<file path="config.mk">
export PLATFORM = ihp-sg13g2
export DESIGN_NAME = instr_fetch
export DESIGN_NICKNAME = d
export VERILOG_FILES = /design/src/rtl/kayrv32_pkg.sv /design/src/rtl/fetch_fifo.sv /design/src/rtl/instr_fetch.sv
export SDC_FILE = /design/constraint.sdc
export NUM_CORES = 1
export LEC_CHECK = 0
export BUFFER_PORTS_ARGS = -buffer_cell sg13g2_buf_2
export CORE_ASPECT_RATIO = 0.5
export CORE_MARGIN = 24
export CORE_UTILIZATION = 45
export CTS_BUF_LIST = sg13g2_buf_8 sg13g2_buf_16
export CTS_CLUSTER_DIAMETER = 150
export DETAILED_ROUTE_END_ITERATION = 8
export PLACE_DENSITY = 0.75
export RECOVER_POWER = 50
export SYNTH_ARGS = -nofsm -noshare
export SYNTH_HDL_FRONTEND = slang
export SYNTH_SLANG_ARGS = --single-unit
</file>
<file path="constraint.sdc">
create_clock -name p_Clk -period 5.35 [get_ports p_Clk]
set_clock_uncertainty 0.1 [all_clocks]
set_input_delay 1.07 -clock p_Clk [delete_from_list [all_inputs] [get_ports p_Clk]]
set_output_delay 1.07 -clock p_Clk [all_outputs]
set_load 0.02 [all_outputs]
</file>
<file path="src/rtl/kayrv32_pkg.sv">
// kayrv32_pkg: shared widths, constants and helpers for the kayrv32 front end.
// Holds XLEN/INSTR_W, PC_STEP, the default reset PC, the NOP encoding and the
// {pc, instr} fetch entry used between the fetch FIFO and the fetch unit.
package kayrv32_pkg;

    localparam int XLEN    = 32;
    localparam int INSTR_W = 32;
    localparam int PC_STEP = 4;

    localparam logic [XLEN-1:0]    RESET_PC_DFLT = 32'h0000_0000;
    localparam logic [INSTR_W-1:0] NOP_INSTR     = 32'h0000_0013;

    typedef struct packed {
        logic [XLEN-1:0]    pc;
        logic [INSTR_W-1:0] instr;
    } fetch_entry_t;

    localparam int ENTRY_W = $bits(fetch_entry_t);

    // Instruction addresses are always word aligned; low bits are dropped.
    function automatic logic [XLEN-1:0] align_pc(input logic [XLEN-1:0] a);
        return a & ~32'h0000_0003;
    endfunction

endpackage

</file>
<file path="src/rtl/fetch_fifo.sv">
// fetch_fifo: small synchronous FIFO of {pc, instr} entries for instr_fetch.
// Ports: p_Clk/p_Rst (async, active-high), p_Push/p_Data_In, p_Pop,
// p_Flush (clears all entries at the edge), p_Head_Out (0 when empty),
// p_Occ_Out (entry count). DEPTH must be a power of two (2 or 4).
module fetch_fifo
    import kayrv32_pkg::*;
#(
    parameter int DEPTH = 2,
    parameter int W     = ENTRY_W,
    localparam int AW   = $clog2(DEPTH),
    localparam int CW   = $clog2(DEPTH + 1)
) (
    input  logic          p_Clk,
    input  logic          p_Rst,
    input  logic          p_Push,
    input  logic [W-1:0]  p_Data_In,
    input  logic          p_Pop,
    input  logic          p_Flush,
    output logic [W-1:0]  p_Head_Out,
    output logic [CW-1:0] p_Occ_Out
);

    logic [W-1:0]  mem [DEPTH];
    logic [AW-1:0] wr_q;
    logic [AW-1:0] rd_q;
    logic [CW-1:0] occ_q;

    // Pointers wrap naturally because DEPTH is a power of two.
    always_ff @(posedge p_Clk or posedge p_Rst) begin
        if (p_Rst) begin
            wr_q  <= '0;
            rd_q  <= '0;
            occ_q <= '0;
        end else if (p_Flush) begin
            wr_q  <= '0;
            rd_q  <= '0;
            occ_q <= '0;
        end else begin
            if (p_Push) begin
                wr_q <= wr_q + 1'b1;
            end
            if (p_Pop) begin
                rd_q <= rd_q + 1'b1;
            end
            occ_q <= occ_q + CW'(p_Push) - CW'(p_Pop);
        end
    end

    // Storage needs no reset: the head is masked whenever the FIFO is empty.
    always_ff @(posedge p_Clk) begin
        if (p_Push && !p_Flush) begin
            mem[wr_q] <= p_Data_In;
        end
    end

    assign p_Head_Out = (occ_q != '0) ? mem[rd_q] : '0;
    assign p_Occ_Out  = occ_q;

endmodule

</file>
<file path="src/rtl/instr_fetch.sv">
// instr_fetch: PC, issue and in-flight tracking for the instruction fetch stage.
// Drives the 1-cycle-latency memory read port (p_MemReadEn_Out/p_MemAddr_Out,
// p_MemData_In), buffers responses in fetch_fifo and presents them to decode
// via p_InstrValid_Out/p_InstrReady_In/p_Instr_Out/p_InstrPc_Out.
// p_Redirect_In/p_RedirectPc_In flush the stage and reload the PC.
// Optional macro KAYRV32_FETCH_PERFCNT_EN adds p_StallCnt_Out, a saturating
// count of cycles out of reset with no valid instruction.
module instr_fetch
    import kayrv32_pkg::*;
#(
    parameter logic [31:0] RESET_PC   = RESET_PC_DFLT,
    parameter int          FIFO_DEPTH = 2
) (
    input  logic        p_Clk,
    input  logic        p_Rst,
    output logic        p_MemReadEn_Out,
    output logic [31:0] p_MemAddr_Out,
    input  logic [31:0] p_MemData_In,
    input  logic        p_Redirect_In,
    input  logic [31:0] p_RedirectPc_In,
    output logic        p_InstrValid_Out,
    input  logic        p_InstrReady_In,
    output logic [31:0] p_Instr_Out,
    output logic [31:0] p_InstrPc_Out
`ifdef KAYRV32_FETCH_PERFCNT_EN
    ,
    output logic [31:0] p_StallCnt_Out
`endif
);

    localparam int          CW      = $clog2(FIFO_DEPTH + 1);
    localparam logic [CW:0] DEPTH_C = (CW + 1)'(FIFO_DEPTH);

    logic [XLEN-1:0] pc_q;
    logic [XLEN-1:0] rsp_pc_q;
    logic            inflight_q;

    logic            issue;
    logic            push;
    logic            pop;
    logic [CW-1:0]   occ;
    logic [CW:0]     budget;
    fetch_entry_t    head;
    fetch_entry_t    rsp;

    // Entries that will be held after this edge if we do not issue:
    // buffered + the response landing now - the one decode takes now.
    always_comb begin
        budget = {1'b0, occ}
               + {{CW{1'b0}}, inflight_q}
               - {{CW{1'b0}}, pop};
    end

    assign issue = ~p_Rst & ~p_Redirect_In & (budget < DEPTH_C);
    assign push  = inflight_q & ~p_Redirect_In;

    assign p_MemReadEn_Out = issue;
    assign p_MemAddr_Out   = pc_q;

    always_ff @(posedge p_Clk or posedge p_Rst) begin
        if (p_Rst) begin
            pc_q       <= RESET_PC;
            rsp_pc_q   <= '0;
            inflight_q <= 1'b0;
        end else if (p_Redirect_In) begin
            pc_q       <= align_pc(p_RedirectPc_In);
            inflight_q <= 1'b0;
        end else begin
            inflight_q <= issue;
            if (issue) begin
                pc_q     <= pc_q + XLEN'(PC_STEP);
                rsp_pc_q <= pc_q;
            end
        end
    end

    assign rsp.pc    = rsp_pc_q;
    assign rsp.instr = p_MemData_In;

    fetch_fifo #(
        .DEPTH (FIFO_DEPTH),
        .W     (ENTRY_W)
    ) u_fifo (
        .p_Clk      (p_Clk),
        .p_Rst      (p_Rst),
        .p_Push     (push),
        .p_Data_In  (rsp),
        .p_Pop      (pop),
        .p_Flush    (p_Redirect_In),
        .p_Head_Out (head),
        .p_Occ_Out  (occ)
    );

    // A redirect hides the head so nothing stale is consumed that cycle.
    assign p_InstrValid_Out = (occ != '0) & ~p_Redirect_In;
    assign pop              = p_InstrValid_Out & p_InstrReady_In;
    assign p_Instr_Out      = head.instr;
    assign p_InstrPc_Out    = head.pc;

`ifdef KAYRV32_FETCH_PERFCNT_EN
    logic [31:0] stall_q;

    always_ff @(posedge p_Clk or posedge p_Rst) begin
        if (p_Rst) begin
            stall_q <= '0;
        end else if (!p_InstrValid_Out && stall_q != 32'hFFFF_FFFF) begin
            stall_q <= stall_q + 32'd1;
        end
    end

    assign p_StallCnt_Out = stall_q;
`else
    // No stall counter in this build.
`endif

endmodule

</file>
==> key figures, run 1 <==
Outcome
  – Status: finished, violations left
  – Failing checks: fanout limit

Placed design
  – RD Place Congestion: between 0.5 and 0.6
  – Place WS: 2.255 ns
  – DP Area: 18690 µm²
  – Detailed placer's ending HPWL: 25070 µm
  – Port Buf Inserts: 159

Synth
  – Register area share after synthesis: 0.5661
  – Syn_area_per_cell: 19.99 µm²
  – Distinct cells, synth: 36
  – Syn Inst Count: between 800 and 900
  – Synth Register Bits: ~190
  – Mapped Area: 16360 µm²
  – Ys Warns: 1

Timing
  – Achievable Freq: between 300 and 400 MHz
  – Final min period: ~3.1 ns
  – RSZ-0062 raised after global routing: false
  – Final worst path period share: 0.5866
  – Slew margin rel.: 0.8194
  – Max-fanout violation count: 1
  – Final count of negative-setup-slack endpoints: 0
  – Post-route worst setup slack: 2.212 ns
  – Final hold vios: 0
  – Slew Limit Fails: 0
  – Fin Setup TNS: 0 ns
  – Worst Max-Slew Pin Slew: 0.4529 ns

CTS
  – CTS max path bufs: 3
  – CTS tree: built
  – Num CTS Buffers: 49
  – Total setup buffers inserted after CTS: 0
  – H-tree Lvls: 5
  – Worst-path clk slew: about 0.030 ns
  – Root Driver: buf_8
  – CTS sink cnt: 189
  – Resized Gates After CTS: 0
  – Clock Latency Late Sink: around 0.37 ns
  – CTS Hold Bufs: 0

Run
  – Max cap viols: 0

Cells and area
  – Design area: 20140 µm²
  – Ant diodes: 0
  – Fraction of layout cells with a size suffix above 1: 0.1545
  – Syn-to-layout area delta: 23.12%
  – Fill count: between 1.5k and 2k
  – Nets: 1232
  – Commonest non-fill, non-tap cells in the layout: dfrbpq_1 (189), mux2_1 (153), buf_2 (126)
  – Leading cell type in the layout, fill and taps excluded: dfrbpq_1

Routing
  – TritonRoute pass-1 iters: 4
  – Uppermost layer routed: Metal5
  – Wire per inst: 27.34 µm
  – WL Metal4: 525 µm
  – DRT iter0 DRCs: slightly above 300
  – DR WL Metal3: approximately 12000 µm
  – Wire length on Metal2: 19210 µm
  – Routed wire length: 31850 µm
  – Avg Vias per Cell: around 5.6
  – Post-route ant nets: 0
  – Routed via count: 6520
  – DRC: 0

Min path
  – Hold crit path type: flop to flop
  – Hold Startpoint: u_fifo.mem[0][26]$_DFFE_PP_

Critical path
  – Crit Path Class: primary input to output port
  – Startpoint types: primary input
  – Critical Path RT: roughly 4.2 ns
  – Worst reg2reg path startpoint: inflight_q$_DFF_PP0_
  – Worst-path cell chain: buf_1 > nor2b_1 > a21oi_2 > nor3_1 > and2_1 > buf_2
  – WP data arrival: 1.97 ns
  – Worst Path Max Fanout: 6
  – Slowest cell on crit path: and2_1
  – CP max stage delay: about 0.23 ns
  – Crit path from: p_InstrReady_In
  – Critical Path Sink Type: output port

Floorplanning
  – Starting Density: 0.4591
  – Site row count: 35
  – Number of well taps: 0
  – Core area: ~36000 µm²
  – Ports: 166
  – DIE WIDTH: around 320 µm
  – Die area: 58060 µm²
  – Vert. Die Dim: 182.8 µm

GRT
  – Antenna violations before repair: 0
  – Gr usage total: 0.07044
  – Number of global-route vias before repair: 6748
  – Total gr overflow: 0
  – Largest net degree at the start of global routing: 17
  – First-pass GRT wire length: 48430 µm

Power and ir drop
  – Power Density: 214.5 nW/µm²
  – VDD IR max: 4314 µV
  – LEAKAGE: between 1000 and 1500 nW
## synthesized netlist by cell type
| cell type | instances | share of area |
|---|---|---|
| nor3_2 | 1 | 0.0010 |
| nand3b_1 | 2 | 0.0016 |
| nor4_2 | 1 | 0.0013 |
| dfrbpq_1 | 189 | 0.57 |
| nand4_1 | 7 | 0.0047 |
| nand2_1 | 94 | 0.042 |
| buf_4 | 6 | 0.0053 |
| or3_1 | 3 | 0.0023 |
| o21ai_1 | 31 | 0.017 |
| nand3_1 | 25 | 0.014 |
| or2_1 | 2 | 0.0011 |
| or3_2 | 1 | 0.00089 |
| a21oi_2 | 1 | 0.00089 |
| buf_1 | 58 | 0.026 |
| nand2b_1 | 62 | 0.034 |
| nor4_1 | 17 | 0.011 |
| or4_2 | 1 | 0.0010 |
| mux2_1 | 153 | 0.17 |
| tiehi | 1 | 0.00044 |
| and4_1 | 3 | 0.0027 |
| nor3_1 | 12 | 0.0067 |
| xnor2_1 | 23 | 0.020 |
| a21oi_1 | 64 | 0.036 |
| inv_1 | 14 | 0.0047 |
| or4_1 | 3 | 0.0027 |
| mux2_2 | 1 | 0.0012 |
| a221oi_1 | 1 | 0.00089 |
| nor2b_1 | 10 | 0.0055 |
| and2_1 | 4 | 0.0022 |
| a21o_1 | 1 | 0.00078 |
| nor2_1 | 9 | 0.0040 |
| buf_2 | 8 | 0.0044 |
| tielo | 1 | 0.00044 |
| buf_8 | 2 | 0.0029 |
| a22oi_1 | 6 | 0.0040 |
| inv_2 | 1 | 0.00044 |
## worst max-delay path, delay by kind of cell
family                 cells  cell delay, ns
AO/OA/AOI/OAI              1            0.09
AND/OR/NAND/NOR            3            0.57
buffers and inverters      2            0.25
## per-layer routing
metal	vias to the layer above	track usage
Metal3	106	0.09877
Metal4	2	0.0002217
Metal5	-	0
Metal2	2894	0.1937
Metal1	3518	-
## sequential cells by signal, indices dropped and copies added, names as in the netlist
name	flops
inflight_q	1
rsp_pc_q	30
u_fifo.p_Occ_Out	2
u_fifo.wr_q	1
u_fifo.mem	124
u_fifo.rd_q	1
p_MemAddr_Out	30
## kinds of logic after synthesis
group                  Yosys count  synth area share
flip-flops                     189            0.5661
AND/OR/NAND/NOR                257            0.1389
other                            2         0.0008875
multiplexers                   154            0.1710
AO/OA/AOI/OAI                  104           0.05923
XOR/XNOR                        23           0.02041
buffers and inverters           89           0.04349
## worst paths after layout
check	end	slack, ns	cells past startpoint
worst min register to register	u_fifo.mem[0][26]$_DFFE_PP_	0.22	1
min in group asynchronous	p_MemAddr_Out[12]$_DFFE_PP0P_	1.15	3
max in group asynchronous	p_MemAddr_Out[6]$_DFFE_PP0P_	3.28	6
worst max register to register	u_fifo.mem[1][30]$_DFFE_PP_	3.53	5
worst max-delay path	p_MemReadEn_Out	2.21	6
worst min-delay path	u_fifo.mem[0][26]$_DFFE_PP_	0.22	1
## where the power goes
part / internal [mW] / total (mW) / switching [mW]
logic: 0.260 / 0.459 / 0.199
registers: 2.38 / 2.54 / 0.154
clock network: 0.888 / 1.32 / 0.434
total: 3.53 / 4.32 / 0.787
## area by class of cell
type	instances	area (µm²)	area share
Sequential cell	189	9259	0.4598
Tie cell	128	929.0	0.04613
Multi-Input combinational cell	538	6352	0.3155
Clock buffer	49	1504	0.07470
Timing Repair Buffer	243	1992	0.09894
Clock inverter	3	16.33	0.0008110
Inverter	15	83.46	0.004145
## stage by stage
stage / power [mW] / hold WS (ns) / std cells / util
floorplan: 2.845 / 0.1992 / 944 / -
global placement: 2.984 / 0.2083 / 1113 / 0.5247
detailed placement: 3.019 / 0.2102 / 1113 / 0.5247
CTS: 4.351 / 0.2188 / 1165 / 0.5674
global route: 4.481 / 0.2230 / 1165 / 0.5652
finish: 4.319 / 0.2159 / 1165 / 0.5652
(Power assumes the default switching activity.)
==> run 2, diff against run 1 <==
Clock period 5.35 ns to 3.3 ns, I/O delays scaled along.
==> key figures, run 2 (synthesis results as in run 1) <==
Floorplanning
  – Die area: 58060 µm² (unchanged)
  – DIE WIDTH: 317.6 µm (unchanged)
  – Number of well taps: 0 (unchanged)
  – Site row count: 35 (unchanged)
  – Core area: 35630 µm² (unchanged)
  – Ports: 166 (unchanged)
  – Starting Density: 0.4591 (unchanged)
  – Vert. Die Dim: 182.8 µm (unchanged)

GRT
  – Largest net degree at the start of global routing: 17 (unchanged)
  – Total gr overflow: 0 (unchanged)
  – Antenna violations before repair: 0 (unchanged)
  – Gr usage total: 0.07225 (+0.001817)
  – First-pass GRT wire length: 49540 µm (+2.3%)
  – Number of global-route vias before repair: 6902 (+2.3%)

Critical path
  – WP data arrival: 1.74 ns (-0.23 ns)
  – Critical Path Sink Type: output port
  – Buf/Inv on CP: 2 (unchanged)
  – Slowest cell on crit path: and2_1
  – Worst-path cell chain: buf_1 > nor2b_1 > a21oi_1 > nor3_1 > and2_1 > buf_2
  – Startpoint types: primary input
  – Cell family contributing the most delay on the critical path: simple AND/OR/NAND/NOR gates
  – Critical Path RT: 2.54 ns (-1.64 ns)
  – CP max stage delay: 0.25 ns (+0.02 ns)
  – Worst Path Max Fanout: 8 (+2)
  – Crit Path Class: primary input to output port

Power and ir drop
  – Sw frac: 0.1834 (+0.001202)
  – VDD IR max: 7866 µV (+82%)
  – LEAKAGE: 1096 nW (-0.43%)
  – Clk pwr share: 0.307 (about the same)
  – Switching pwr: 1.286 mW (+63%)
  – Power Density: 347.6 nW/µm² (+62%)
  – Gate power share: 0.106 (about the same)
  – Seq pwr share: 0.587 (about the same)
  – Tot Pwr: 7.012 mW (+62%)
  – Internal power: 5.725 mW (+62%)

Routing
  – TritonRoute pass-1 iters: 4 (unchanged)
  – DRC: 0 (unchanged)
  – Post-route ant nets: 0 (unchanged)
  – Avg Vias per Cell: 5.633 (+0.65%)
  – DRT iter0 DRCs: 308 (unchanged)
  – Routed via count: 6585 (+1.0%)
  – Routed wire length: 32630 µm (+2.4%)
  – Wire per inst: 27.91 µm (+2.1%)

CTS
  – CTS sink cnt: 189 (unchanged)
  – Resized Gates After CTS: 0 (unchanged)
  – Total setup buffers inserted after CTS: 0 (unchanged)
  – Root Driver: buf_8
  – CTS max path bufs: 3 (unchanged)
  – H-tree Lvls: 5 (unchanged)
  – Clock Latency Late Sink: 0.37 ns (about the same)
  – CTS tree: built
  – Num CTS Buffers: 49 (unchanged)
  – Worst-path clk slew: 0.03 ns (about the same)
  – CTS Hold Bufs: 0 (unchanged)

Timing
  – RSZ-0062 raised after global routing: false
  – Slew Limit Fails: 0 (unchanged)
  – Fin Setup TNS: 0 ns (unchanged)
  – Achievable Freq: 399.4 MHz
  – Final hold slack: 0.2156 ns (-0.0003240 ns)
  – Max-fanout violation count: 1 (unchanged)
  – Slew margin rel.: 0.8586 (+0.03926)
  – Worst Max-Slew Pin Slew: 0.3545 ns (-0.09845 ns)
  – Final min period: roughly 2.5 ns
  – Final hold vios: 0 (unchanged)
  – Final count of negative-setup-slack endpoints: 0 (unchanged)
  – Final worst path period share: 0.7586

Placed design
  – Port Buf Inserts: 159 (unchanged)
  – Detailed placer's ending HPWL: 25650 µm (+2.3%)
  – RD Place Congestion: 0.5027 (+0.22%)
  – Placed insts: 1117 (+0.36%)

Cells and area
  – Filler-free cell count of the finished design: 1169 (+0.34%)
  – Multi-input gate area: 6358 µm² (about the same)
  – Nets: 1236 (+0.32%)
  – Leading cell type in the layout, fill and taps excluded: dfrbpq_1
  – Core Util, Final: 0.5662 (+0.0009680)
  – Ant diodes: 0 (unchanged)
  – Max reg flops: 124 (unchanged)
  – Fill count: 1889 (+1.1%)
  – Commonest non-fill, non-tap cells in the layout: dfrbpq_1 (189), mux2_1 (153), buf_2 (126)
  – Largest register by flop count: u_fifo.mem
  – Fraction of layout cells with a size suffix above 1: 0.1540 (-0.0005287)
  – Register cell area after layout: 9259 µm² (unchanged)
  – Syn-to-layout area delta: 23.33%

Outcome
  – Status: finished, violations left
  – Failing checks: fanout limit

Min path
  – Hold crit path type: flop to flop

Run
  – Max cap viols: 0 (unchanged)
[run 2: cell types whose count changed in the layout (fill, tap and decap cells not counted), sizes merged]
cell,before,now
buf,292,296
[run 2: metal layers]
metal / share of wire / global-route usage / wire length, µm
Metal2: 0.60 / 0.1976 / 19680
Metal3: 0.38 / 0.1021 / 12490
Metal4: 0.014 / 0.0003695 / 459
Metal5: 0 / 0 / 0
[run 2: path summary, 6_finish.rpt]
kind	cells after the start	startpoint	slack, ns	to
min	1	u_fifo.mem[0][12]$_DFFE_PP_	0.22	u_fifo.mem[0][12]$_DFFE_PP_
min in group asynchronous	3	p_Rst	0.67	p_MemAddr_Out[2]$_DFFE_PP0P_
min reg2reg	1	u_fifo.mem[0][12]$_DFFE_PP_	0.22	u_fifo.mem[0][12]$_DFFE_PP_
max	6	p_InstrReady_In	0.80	p_MemReadEn_Out
max in group asynchronous	6	p_Rst	1.73	p_MemAddr_Out[30]$_DFFE_PP0P_
max reg2reg	8	inflight_q$_DFF_PP0_	1.33	rsp_pc_q[28]$_DFFE_PP0P_
[run 2: cell type report]
class                   instances  share of cell area
multi-input cells             538              0.3152
clock buffers                  49             0.07457
clock inverters                 3           0.0008096
repair buffers                247              0.1002
inverters                      15            0.004138
flip-flops and latches        189              0.4590
tie cells                     128             0.04606
[run 2: worst reg2reg max path, delay by kind of cell, from the launching register on]
family	cells	stage delay (ns)
AOI/OAI and AO/OA	1	0.23
buffers and inverters	3	0.53
DFF	1	0.23
muxes	1	0.20
and+or+nand+nor	3	0.56
[run 2: through the flow]
stage                     area (µm²)  setup WS, ns
after floorplan                17270        0.6112
after global placement         18720        0.9347
after detailed placement       18720        0.8800
after CTS                      20240        0.7495
after global routing           20170        0.6239
final                          20170        0.7965
[run 2: power groups by stage]
stage          combinational [mW]  clock (mW)  sequential, mW
2_1_floorplan               0.556           0            4.06
3_3_place_gp                0.725           0            4.12
3_5_place_dp                0.750           0            4.15
4_1_cts                     0.757        2.18            4.13
5_1_grt                     0.821        2.27            4.17
6_report                    0.745        2.15            4.12
